$ cat src/rtl/arm_encode.sv
// arm_encode: field-level requests in, packed 32-bit ARM instruction words out.
// Optional ARM_ENCODE_ROT_FAST_EN: resolve DP-immediate rotation in the accept cycle.
module arm_encode (
    input  logic        clk,
    input  logic        reset,
    input  logic        req_valid,
    output logic        req_ready,
    input  logic [1:0]  req_kind,
    input  logic [3:0]  req_cond,
    input  logic [3:0]  req_opcode,
    input  logic        req_s,
    input  logic [3:0]  req_rn,
    input  logic [3:0]  req_rd,
    input  logic [3:0]  req_rm,
    input  logic [1:0]  req_shift,
    input  logic [4:0]  req_shift_amt,
    input  logic [31:0] req_imm,
    input  logic        req_link,
    input  logic        req_load,
    input  logic        req_up,
    output logic        inst_valid,
    input  logic        inst_ready,
    output logic [31:0] inst,
    output logic        inst_err
);

    typedef enum logic [1:0] {
        IDLE   = 2'd0,
        SEARCH = 2'd1,
        OUT    = 2'd2
    } state_t;

    state_t      state, state_nx;
    logic [3:0]  rot, rot_nx;
    logic [31:0] inst_nx;
    logic        err_nx;
    logic        cap;

    logic [3:0]  cond_q, opcode_q, rn_q, rd_q;
    logic        s_q;
    logic [31:0] imm_q;
    logic [31:0] srch_v;

    // rotate left by twice the 4-bit rotation field
    function automatic logic [31:0] rol2(input logic [31:0] v,
                                         input logic [3:0]  r);
        logic [63:0] t;
        t = {v, v} << {r, 1'b0};
        return t[63:32];
    endfunction

    assign req_ready  = (state == IDLE);
    assign inst_valid = (state == OUT);
    assign srch_v     = rol2(imm_q, rot);

`ifdef ARM_ENCODE_ROT_FAST_EN
    logic        fast_hit;
    logic [3:0]  fast_rot;
    logic [31:0] fast_t;
    logic [7:0]  fast_imm8;

    // scan all rotations from the top down so the lowest match wins
    always_comb begin
        fast_hit  = 1'b0;
        fast_rot  = 4'd0;
        fast_t    = 32'd0;
        fast_imm8 = 8'd0;
        for (int i = 15; i >= 0; i--) begin
            fast_t = rol2(req_imm, 4'(i));
            if (fast_t[31:8] == 24'd0) begin
                fast_hit  = 1'b1;
                fast_rot  = 4'(i);
                fast_imm8 = fast_t[7:0];
            end
        end
    end
`endif

    // next-state, capture strobe and next output word
    always_comb begin
        state_nx = state;
        rot_nx   = rot;
        inst_nx  = inst;
        err_nx   = inst_err;
        cap      = 1'b0;
        unique case (state)
            IDLE: begin
                if (req_valid) begin
                    cap      = 1'b1;
                    state_nx = OUT;
                    err_nx   = 1'b0;
                    unique case (req_kind)
                        2'b00: begin
                            inst_nx = {req_cond, 3'b000, req_opcode, req_s,
                                       req_rn, req_rd, req_shift_amt,
                                       req_shift, 1'b0, req_rm};
                        end
                        2'b01: begin
`ifdef ARM_ENCODE_ROT_FAST_EN
                            if (fast_hit) begin
                                inst_nx = {req_cond, 3'b001, req_opcode,
                                           req_s, req_rn, req_rd,
                                           fast_rot, fast_imm8};
                            end else begin
                                inst_nx = 32'd0;
                                err_nx  = 1'b1;
                            end
`else
                            state_nx = SEARCH;
                            rot_nx   = 4'd0;
`endif
                        end
                        2'b10: begin
                            if (&req_imm[31:23] || ~|req_imm[31:23]) begin
                                inst_nx = {req_cond, 3'b101, req_link,
                                           req_imm[23:0]};
                            end else begin
                                inst_nx = 32'd0;
                                err_nx  = 1'b1;
                            end
                        end
                        2'b11: begin
                            if (~|req_imm[31:12]) begin
                                inst_nx = {req_cond, 3'b010, 1'b1, req_up,
                                           1'b0, 1'b0, req_load, req_rn,
                                           req_rd, req_imm[11:0]};
                            end else begin
                                inst_nx = 32'd0;
                                err_nx  = 1'b1;
                            end
                        end
                        default: ;
                    endcase
                end
            end
            SEARCH: begin
                if (srch_v[31:8] == 24'd0) begin
                    inst_nx  = {cond_q, 3'b001, opcode_q, s_q, rn_q, rd_q,
                                rot, srch_v[7:0]};
                    err_nx   = 1'b0;
                    state_nx = OUT;
                end else if (rot == 4'd15) begin
                    inst_nx  = 32'd0;
                    err_nx   = 1'b1;
                    state_nx = OUT;
                end else begin
                    rot_nx = rot + 4'd1;
                end
            end
            OUT: begin
                if (inst_ready) state_nx = IDLE;
            end
            default: state_nx = IDLE;
        endcase
    end

    // state, rotation counter, output word and captured request fields
    always_ff @(posedge clk or posedge reset) begin
        if (reset) begin
            state    <= IDLE;
            rot      <= 4'd0;
            inst     <= 32'd0;
            inst_err <= 1'b0;
            cond_q   <= 4'd0;
            opcode_q <= 4'd0;
            s_q      <= 1'b0;
            rn_q     <= 4'd0;
            rd_q     <= 4'd0;
            imm_q    <= 32'd0;
        end else begin
            state    <= state_nx;
            rot      <= rot_nx;
            inst     <= inst_nx;
            inst_err <= err_nx;
            if (cap) begin
                cond_q   <= req_cond;
                opcode_q <= req_opcode;
                s_q      <= req_s;
                rn_q     <= req_rn;
                rd_q     <= req_rd;
                imm_q    <= req_imm;
            end
        end
    end

endmodule
$ cat config.mk
export PLATFORM = asap7
export DESIGN_NAME = arm_encode
export DESIGN_NICKNAME = d
export VERILOG_FILES = /design/src/rtl/arm_encode.sv
export SDC_FILE = /design/constraint.sdc
export NUM_CORES = 1
export LEC_CHECK = 0
export BUFFER_PORTS_ARGS = -buffer_cell BUFx2_ASAP7_75t_R
export CORE_MARGIN = 1.5
export CORE_UTILIZATION = 64
export CORNER = BC
export DETAILED_ROUTE_END_ITERATION = 12
export PLACE_DENSITY_LB_ADDON = 0.05
export SYNTH_ARGS = -nofsm -noshare
export SYNTH_HDL_FRONTEND = slang
export SYNTH_SLANG_ARGS = --single-unit
$ cat constraint.sdc
# times in ps, capacitances in fF
create_clock -name clk -period 450 [get_ports clk]
set_input_delay 45 -clock clk [delete_from_list [all_inputs] [get_ports clk]]
set_output_delay 45 -clock clk [all_outputs]
set_load 10 [all_outputs]
==> results of run 1 <==
## synthesized netlist by cell type (all sizes together) (2+ instances only)
master and number:
AND2 22, AND3 18, AND4 6, AO21 60, AO211 7, AO22 8, AO222 2, AO31 33
AO32 9, AOI21 3, AOI22 20, BUF 67, DFFASRHQN 88, INV 87, NAND2 64, NOR2 5
NOR3 2, OA21 119, OA211 58, OA31 2, OA33 4, OAI21 16, OAI22 9, OR2 12
OR3 19, OR4 20, OR5 8
## worst max-delay path, cell delays in order, from the launching register on
cell         delay [ps]
DFFASRHQNx1          55
BUFx6f               39
NAND2x1              17
OA211x2              33
OR4x1                30
AO21x1               18
OR5x1                40
AO211x2              44
OAI22x1              27
OA21x2               20
## power by group
part / leakage, nW / internal (mW) / switching, mW
sequential: 10.6 / 0.524 / 0.113
combinational: 44.2 / 0.880 / 1.10
clock: 1.36 / 0.0831 / 0.105
total: 56.1 / 1.49 / 1.32
## how the worst max path moves through the flow
stage	end	slack, ps	cells after the start
final	inst[1]	74	9
after global routing	inst[8]	68	10
after CTS	inst[8]	88	10
after detailed placement	inst[6]	91	10
after global placement	inst[25]	92	9
after floorplan	inst[28]	153	11
## cell families (layout without fill, tap and decap cells)
logic type,count (synthesis),in the layout,synth area share
AOI/OAI and AO/OA,352,352,0.4225
and+or+nand+nor,177,177,0.1578
DFF,88,88,0.3223
other,1,88,0.0004227
buffers and inverters,154,220,0.09693
## area by class of cell
class / count / area share
Tie cell: 88 / 0.03364
Timing Repair Buffer: 117 / 0.07734
Clock inverter: 3 / 0.002421
Sequential cell: 88 / 0.2915
Multi-Input combinational cell: 529 / 0.5254
Inverter: 87 / 0.03338
Clock buffer: 13 / 0.01287
Tap cell: 92 / 0.02345
## layer usage
metal | track usage | vias to the layer above | wire, microns
M1 | - | 3016 | -
M7 | 0 | - | 0
M5 | 0.03422 | 0 | 100
M6 | 0 | 0 | 0
M2 | 0.2906 | 4602 | 831
M4 | 0.04040 | 113 | 422
M3 | 0.2534 | 835 | 1276
## through the flow
step	power [mW]	util	hold WS, ps	worst slack (ps)	area, sq um
floorplan	2.443	-	48.77	152.5	107.3
global placement	2.577	0.7149	48.34	92.12	112.7
detailed placement	2.599	0.7149	48.68	90.76	112.7
CTS	2.782	0.7260	7.687	87.83	114.4
global route	2.875	0.7260	5.635	67.58	114.4
finish	2.803	0.7260	8.059	73.51	114.4
## state kept, by name, summed over array words and instances (netlist names)
name,flops
imm_q,32
rot,4
state,2
rn_q,4
inst_err,1
inst,32
s_q,1
opcode_q,4
cond_q,4
rd_q,4
==> flow_metrics.py, run 1 <==
metrics = {
    "die": {
        "die_h_microns": 15.72,
        "start_util": 0.6566,
        "design.die.area_sq_um": 247.0,
        "die_x_microns": 15.72,
        "rows": 46,
        "ioPinCount": 104,
        "core_sq_um": 157.6,
    },
    "finish": {
        "regArea_sq_um": 33.36,
        "antenna_cells": 0,
        "fin_cells": 1017,
        "drive_above_1_share": 0.4270,
        "final_common_cell": "OA21x2",
        "multiInputGateArea_sq_um": 60.11,
        "area_delta_synth_final_pct": 10.57,
        "fin_nets": 989,
        "layout_common_cells": "OA21x2, BUFx2, DFFASRHQNx1, TIEHIx1, INVx1",
        "filler_cell_count": 857,
    },
    "routing": {
        "routed_wl_mm": 2.630,
        "avgRoutedWirePerCell_microns": 2.586,
        "antenna_left": 0,
        "vias_per_cell": 8.423,
        "vias": 8566,
        "drc": 0,
        "drtPass1Iterations": 4,
        "drtIter0Drc": 255,
    },
    "sta": {
        "period_share": 0.8366,
        "slew_viol_final": 0,
        "min_period_ps": 376.5,
        "tightest_slew_ps": 216.3,
        "finClkSkew_ps": 4.188,
        "rsz0062_at_grt": "false",
        "hold_viol_final": 0,
        "setup_viol_count_final": 0,
        "relSlewSlack": 0.3241,
        "timing.setup.tns_ps": 0,
        "fmax_mhz": 2656,
    },
    "power": {
        "p_per_area_nw_per_um2": 24500,
        "ir_worst_vdd_v": 0.006071,
        "leakagePower_nw": 56.15,
    },
    "global_route": {
        "grt_usage": 0.1268,
        "grt_pass1_wl_mm": 4.046,
        "grt-ovfl-total": 0,
        "grt_max_degree": 81,
        "first_global_vias": 7760,
    },
    "logic_synthesis": {
        "yosysWarnings": 1,
        "synth-seq-area-share": 0.3223,
        "netlist_instances": 772,
        "synthTopCellsByArea": "DFFASRHQNx1, OA21x2, AO31x2",
        "syn_area_sq_um": 103.5,
        "ys_ff_latch": 88,
        "avgSynthCellArea_sq_um": 0.1341,
        "async_flop_share": 1.000,
        "yosysTopAreaCellShare": 0.3223,
        "yosysTopAreaCell": "DFFASRHQNx1",
        "synth_cell_types": 35,
        "synth_ff_type": "DFFASRHQNx1",
    },
    "job": {
        "drv_cap": 0,
    },
    "worst_setup_path": {
        "crit_type": "reg2reg",
        "worstReg2RegStart": "rot[1]",
        "critPathLaunchType": "flop",
        "r2r-end": "inst[1]",
        "cp.arrival_ps": 412,
        "required_ps": 486,
        "reg2regPathDepth": 9,
        "rrSetupSlack_ps": 74,
        "endpoint_kind": "flop",
        "worst-path-max-fanout": 80,
        "startpoint": "rot[1]",
    },
    "cts": {
        "ctsResizeCount": 0,
        "cts_tree": "done",
        "numCtsBuffers": 9,
        "root_buffer": "BUFx4",
        "clk_latency_ps": 50,
        "clock-sinks": 88,
        "cts_max_path_buffers": 2,
        "h-tree-depth": 3,
        "clk_pin_slew_ps": 22,
        "hold_buffers": 0,
        "cts_setup_buffers": 0,
    },
    "hold_path": {
        "holdPathEnd": "state[1]",
        "hp-start": "inst_ready",
        "hold_depth": 3,
        "hp-class": "in2reg",
    },
    "place": {
        "port_buffers": 103,
        "gp_congestion": 0.6339,
        "dp.cells": 1001,
        "dp_hpwl_mm": 1.980,
    },
    "run_status": {
        "status": "complete, no violations",
    },
}
Note: power is estimated with default switching activity, not from simulation.
==> inputs of run 2 (changes only) <==
CORE_UTILIZATION = 59   (was 64)
clock period = 350 ps   (was 450 ps; I/O delays follow)
==> flow_metrics.py, run 2 (synthesis results as in run 1) <==
metrics = {
    "routing": {
        "drtPass1Iterations": 4,
        "vias_per_cell": 8.163,
        "routed_wl_mm": 2.757,
        "vias": 8726,
        "m3_length_mm": 1.377,
        "drc": 0,
        "drtIter0Drc": 200,
        "avgRoutedWirePerCell_microns": 2.579,
        "wl_m2_microns": 914,
        "antenna_left": 0,
        "wl_m4_microns": 372,
    },
    "global_route": {
        "grt_usage": 0.1241,
        "grt_pass1_wl_mm": 4.174,
        "grt_max_degree": 57,
        "grt-ovfl-total": 0,
        "first_global_vias": 7788,
    },
    "sta": {
        "timing.setup.tns_ps": -3.701,
        "period_share": 1.003,
        "fmax_mhz": 2849,
        "setup_ws_ps": -0.9576,
        "min_period_ps": 351.0,
        "setup_viol_count_final": 8,
        "finClkSkew_ps": 4.091,
        "relSlewSlack": 0.4795,
        "slew_viol_final": 0,
        "tightest_slew_ps": 166.6,
        "hold_viol_final": 0,
    },
    "die": {
        "die_x_microns": 16.24,
        "rows": 48,
        "core_sq_um": 171.5,
        "ioPinCount": 104,
        "start_util": 0.6036,
        "die_h_microns": 16.24,
        "design.die.area_sq_um": 263.9,
    },
    "place": {
        "port_buffers": 103,
        "dp_hpwl_mm": 2.060,
        "dp.cells": 1014,
        "gp_congestion": 0.6362,
    },
    "cts": {
        "clock-sinks": 88,
        "root_buffer": "BUFx4",
        "h-tree-depth": 3,
        "cts_setup_buffers": 0,
        "clk_pin_slew_ps": 23,
        "clk_latency_ps": 50,
        "cts_max_path_buffers": 2,
        "numCtsBuffers": 9,
        "cts_tree": "done",
    },
    "worst_setup_path": {
        "crit_type": "reg2reg",
        "endpoint_kind": "flop",
        "worst-path-max-fanout": 56,
        "critPathLaunchType": "flop",
        "required_ps": 386,
        "cp.arrival_ps": 387,
    },
    "finish": {
        "drive_above_1_share": 0.4584,
        "antenna_cells": 0,
        "reg.largest.list": "imm_q x32, inst x32",
        "final_common_cell": "BUFx2",
        "post-route-util": 0.6958,
        "area_delta_synth_final_pct": 15.29,
        "fin_nets": 1038,
        "layout_common_cells": "BUFx2, OA21x2, DFFASRHQNx1, TIEHIx1, INVx1",
        "fin_cells": 1069,
    },
    "run_status": {
        "violations": "negative setup slack",
        "status": "complete, but fails checks",
    },
    "power": {
        "clockPowerShare": 0.068,
        "pwr-share-seq": 0.223,
        "leakagePower_nw": 60.48,
        "switching_share": 0.4654,
        "p_int_mw": 1.962,
        "combPwrFrac": 0.710,
        "switchingPower_mw": 1.708,
        "p_per_area_nw_per_um2": 30760,
        "ir_worst_vdd_v": 0.007961,
        "power_mw": 3.670,
    },
    "hold_path": {
        "hp-class": "in2reg",
    },
    "job": {
        "drv_cap": 0,
    },
}
==> run 2: cell count changes in the layout (fill, tap and decap cells not counted), moves of 2 or more <==
cell / previous run / this run
INVx4: 0 / 2
BUFx2: 105 / 144
NAND2x2: 1 / 4
NAND2x1: 63 / 60
BUFx6f: 2 / 11
BUFx3: 12 / 10
==> run 2: area by class of cell <==
type / count / area, sq um
Multi-Input combinational cell: 529 / 60.29
Fill cell: 910 / 52.15
Sequential cell: 88 / 33.36
Timing Repair Buffer: 166 / 13.46
Tie cell: 88 / 3.849
Inverter: 87 / 3.820
Tap cell: 96 / 2.799
Clock buffer: 12 / 1.458
Clock inverter: 3 / 0.2770
==> run 2: metrics by stage <==
step | hold slack (ps) | area, sq um | worst slack [ps]
finish | 2.443 | 119.3 | -0.9576
global route | 0.03279 | 119.3 | -0.5756
CTS | 0.1059 | 118.9 | 14.53
detailed placement | 48.62 | 114.5 | 20.39
global placement | 48.71 | 114.5 | 22.48
floorplan | 39.88 | 107.3 | 52.54
==> run 2: metal layers <==
layer  up-vias  track usage  part of all wire
M1        3113            -                 -
M2        4783       0.2823              0.33
M3         740       0.2526              0.50
M4          86      0.03512              0.13
M5           2      0.03048             0.031
M6           2            0                 0
M7           -     0.003032            0.0025
==> run 2: final timing paths <==
check                      cells past startpoint         from  slack, ps   endpoint
setup / recovery                              10       rot[1]         -1    inst[1]
hold / removal                                 2  req_imm[16]          2  imm_q[16]
setup reg to reg                              10       rot[1]         -1    inst[1]
hold reg to reg                                2     inst[26]         50   inst[26]
max in group asynchronous                      3        reset        246  imm_q[26]
min in group asynchronous                      2        reset         20   inst[31]
==> run 2: repair_timing <==
item                                   4_1_cts  5_1_grt
endpoints found under the hold margin       37        3
hold buffers                                37        3
resized for setup                            0        5
setup endpoints to repair                    0       33
==> run 2: critical path: stages (launching register included) <==
cell and delay [ps]:
DFFASRHQNx1 54, BUFx24 28, INVx1 34, AO21x1 33, AOI22x1 14, OR5x1 20, AOI22x1 12, OR3x2 42
NAND3x1 20, BUFx5 33, OA21x2 23
==> run 2: power groups by stage <==
stage	Sequential, mW	Clock, mW	Combinational (mW)
4_1_cts	0.814	0.249	2.57
5_1_grt	0.827	0.260	2.67
3_5_place_dp	0.827	0	2.56
2_1_floorplan	0.804	0	2.34
3_3_place_gp	0.823	0	2.54
6_report	0.818	0.248	2.60
==> inputs of run 3 (changes only) <==
GPL_TIMING_DRIVEN = 0   (was unset)
==> flow_metrics.py, run 3 (synthesis results as in run 1) <==
metrics = {
    "run_status": {
        "status": "complete, no violations",
    },
    "cts": {
        "clk_latency_ps": 51,
        "ctsResizeCount": 0,
        "h-tree-depth": 3,
        "cts_max_path_buffers": 2,
        "clock-sinks": 88,
        "root_buffer": "BUFx4",
        "clk_pin_slew_ps": 22,
        "cts_tree": "done",
        "numCtsBuffers": 9,
    },
    "job": {
        "drv_cap": 0,
    },
    "power": {
        "p_per_area_nw_per_um2": 30870,
        "leakagePower_nw": 63.38,
        "combPwrFrac": 0.723,
        "ir_worst_vdd_v": 0.008993,
        "pwr-share-seq": 0.212,
        "clockPowerShare": 0.065,
        "switching_share": 0.4688,
        "p_int_mw": 2.032,
        "switchingPower_mw": 1.793,
    },
    "finish": {
        "reg.largest.list": "imm_q x32, inst x32",
        "antenna_cells": 0,
        "fin_nets": 1092,
        "filler_cell_count": 913,
        "area_delta_synth_final_pct": 19.77,
        "final_common_cell": "BUFx2",
        "fin_cells": 1123,
        "drive_above_1_share": 0.4830,
        "layout_common_cells": "BUFx2, OA21x2, DFFASRHQNx1, TIEHIx1, INVx1",
    },
    "place": {
        "port_buffers": 102,
        "gp_congestion": 0.6436,
        "dp.cells": 1059,
        "dp_hpwl_mm": 2.353,
    },
    "global_route": {
        "grt_usage": 0.1384,
        "first_global_vias": 8395,
        "grt_max_degree": 42,
        "grt_pass1_wl_mm": 4.619,
        "grt-ovfl-total": 0,
    },
    "sta": {
        "slew_viol_final": 0,
        "period_share": 0.9861,
        "tightest_slew_ps": 74.60,
        "hold_viol_final": 0,
        "relSlewSlack": 0.7669,
        "timing.setup.tns_ps": 0,
        "fmax_mhz": 2897,
        "finClkSkew_ps": 3.685,
        "setup_viol_count_final": 0,
        "min_period_ps": 345.1,
        "rsz0062_at_grt": "false",
    },
    "routing": {
        "drtPass1Iterations": 4,
        "antenna_left": 0,
        "vias_per_cell": 8.248,
        "avgRoutedWirePerCell_microns": 2.736,
        "drc": 0,
        "drtIter0Drc": 283,
        "vias": 9262,
        "routed_wl_mm": 3.072,
    },
    "worst_setup_path": {
        "cp_cell_sequence": "BUFx6f, BUFx12f, NAND2x1, OA211x2, OR4x1, OA211x2, OR5x1, AO211x2, BUFx3, OAI22x1, OA21x2",
        "cp.arrival_ps": 382,
        "worstReg2RegStart": "rot[1]",
        "slowest_delay_ps": 49,
        "endpoint_kind": "flop",
        "crit_path_top_delay_cell": "DFFASRHQNx1",
        "crit_top_cell": "OA211x2",
        "worst-path-max-fanout": 10,
        "critPathLaunchType": "flop",
        "startpoint": "rot[1]",
        "required_ps": 387,
        "crit_type": "reg2reg",
        "reg2regPathDepth": 11,
    },
    "die": {
        "ioPinCount": 104,
        "core_sq_um": 171.5,
        "start_util": 0.6036,
        "design.die.area_sq_um": 263.9,
        "rows": 48,
        "die_x_microns": 16.24,
        "die_h_microns": 16.24,
    },
    "hold_path": {
        "hp-start": "req_imm[17]",
        "hp-class": "in2reg",
        "hold_depth": 2,
    },
}
==> run 3: layer usage <==
layer / GRT usage / wire (microns)
M2: 0.2988 / 951
M3: 0.2895 / 1543
M4: 0.04568 / 458
M5: 0.03710 / 110
M6: 0 / 8
M7: 0 / 0
==> run 3: final timing paths <==
| path | slack, ps | to |
|---|---|---|
| min in group asynchronous | 8 | state[1] |
| min | 2 | imm_q[17] |
| max in group asynchronous | 254 | inst[24] |
| max reg2reg | 5 | inst[24] |
| max | 5 | inst[24] |
| min reg2reg | 50 | inst[26] |
==> run 3: cell type report <==
class                   instances  area (sq um)  share of cell area
multi-input cells             529         60.06              0.4845
flip-flops and latches         88         33.36              0.2691
repair buffers                153         11.68             0.09422
plain buffers                  67         6.226             0.05023
tie cells                      88         3.849             0.03106
inverters                      87         3.820             0.03082
well taps                      96         2.799             0.02259
clock buffers                  11         1.327             0.01070
clock inverters                 4        0.8311            0.006705
==> run 3: power groups by stage <==
stage               registers (mW)  logic [mW]  clock network (mW)
floorplan                    0.804        2.34                   0
global placement             0.822        2.68                   0
detailed placement           0.821        2.70                   0
CTS                          0.808        2.72               0.250
global route                 0.818        2.83               0.261
finish                       0.810        2.77               0.249
==> run 3: timing repair <==
item,in CTS,in global routing
setup endpoints to repair,0,3
hold endpoints to repair,64,2
setup buffers,0,2
hold buffers,45,2
==> run 3: critical path, delay by kind of cell, from the launching register on <==
family	cells	cell delay, ps
DFF	1	49
AOI/OAI and AO/OA	5	120
and+or+nand+nor	3	84
buffers and inverters	3	67
==> run 3: per-stage QoR <==
step	hold WS [ps]	utilization	power (mW)	instance area, sq um	worst slack, ps
2_1_floorplan	39.88	-	3.142	107.3	52.54
3_3_place_gp	48.27	0.6855	3.498	117.5	17.92
3_5_place_dp	49.10	0.6893	3.524	118.2	17.20
4_1_cts	0.3766	0.7210	3.780	123.6	12.49
5_1_grt	0.0002914	0.7229	3.905	123.9	2.005
6_report	1.804	0.7229	3.826	123.9	4.872
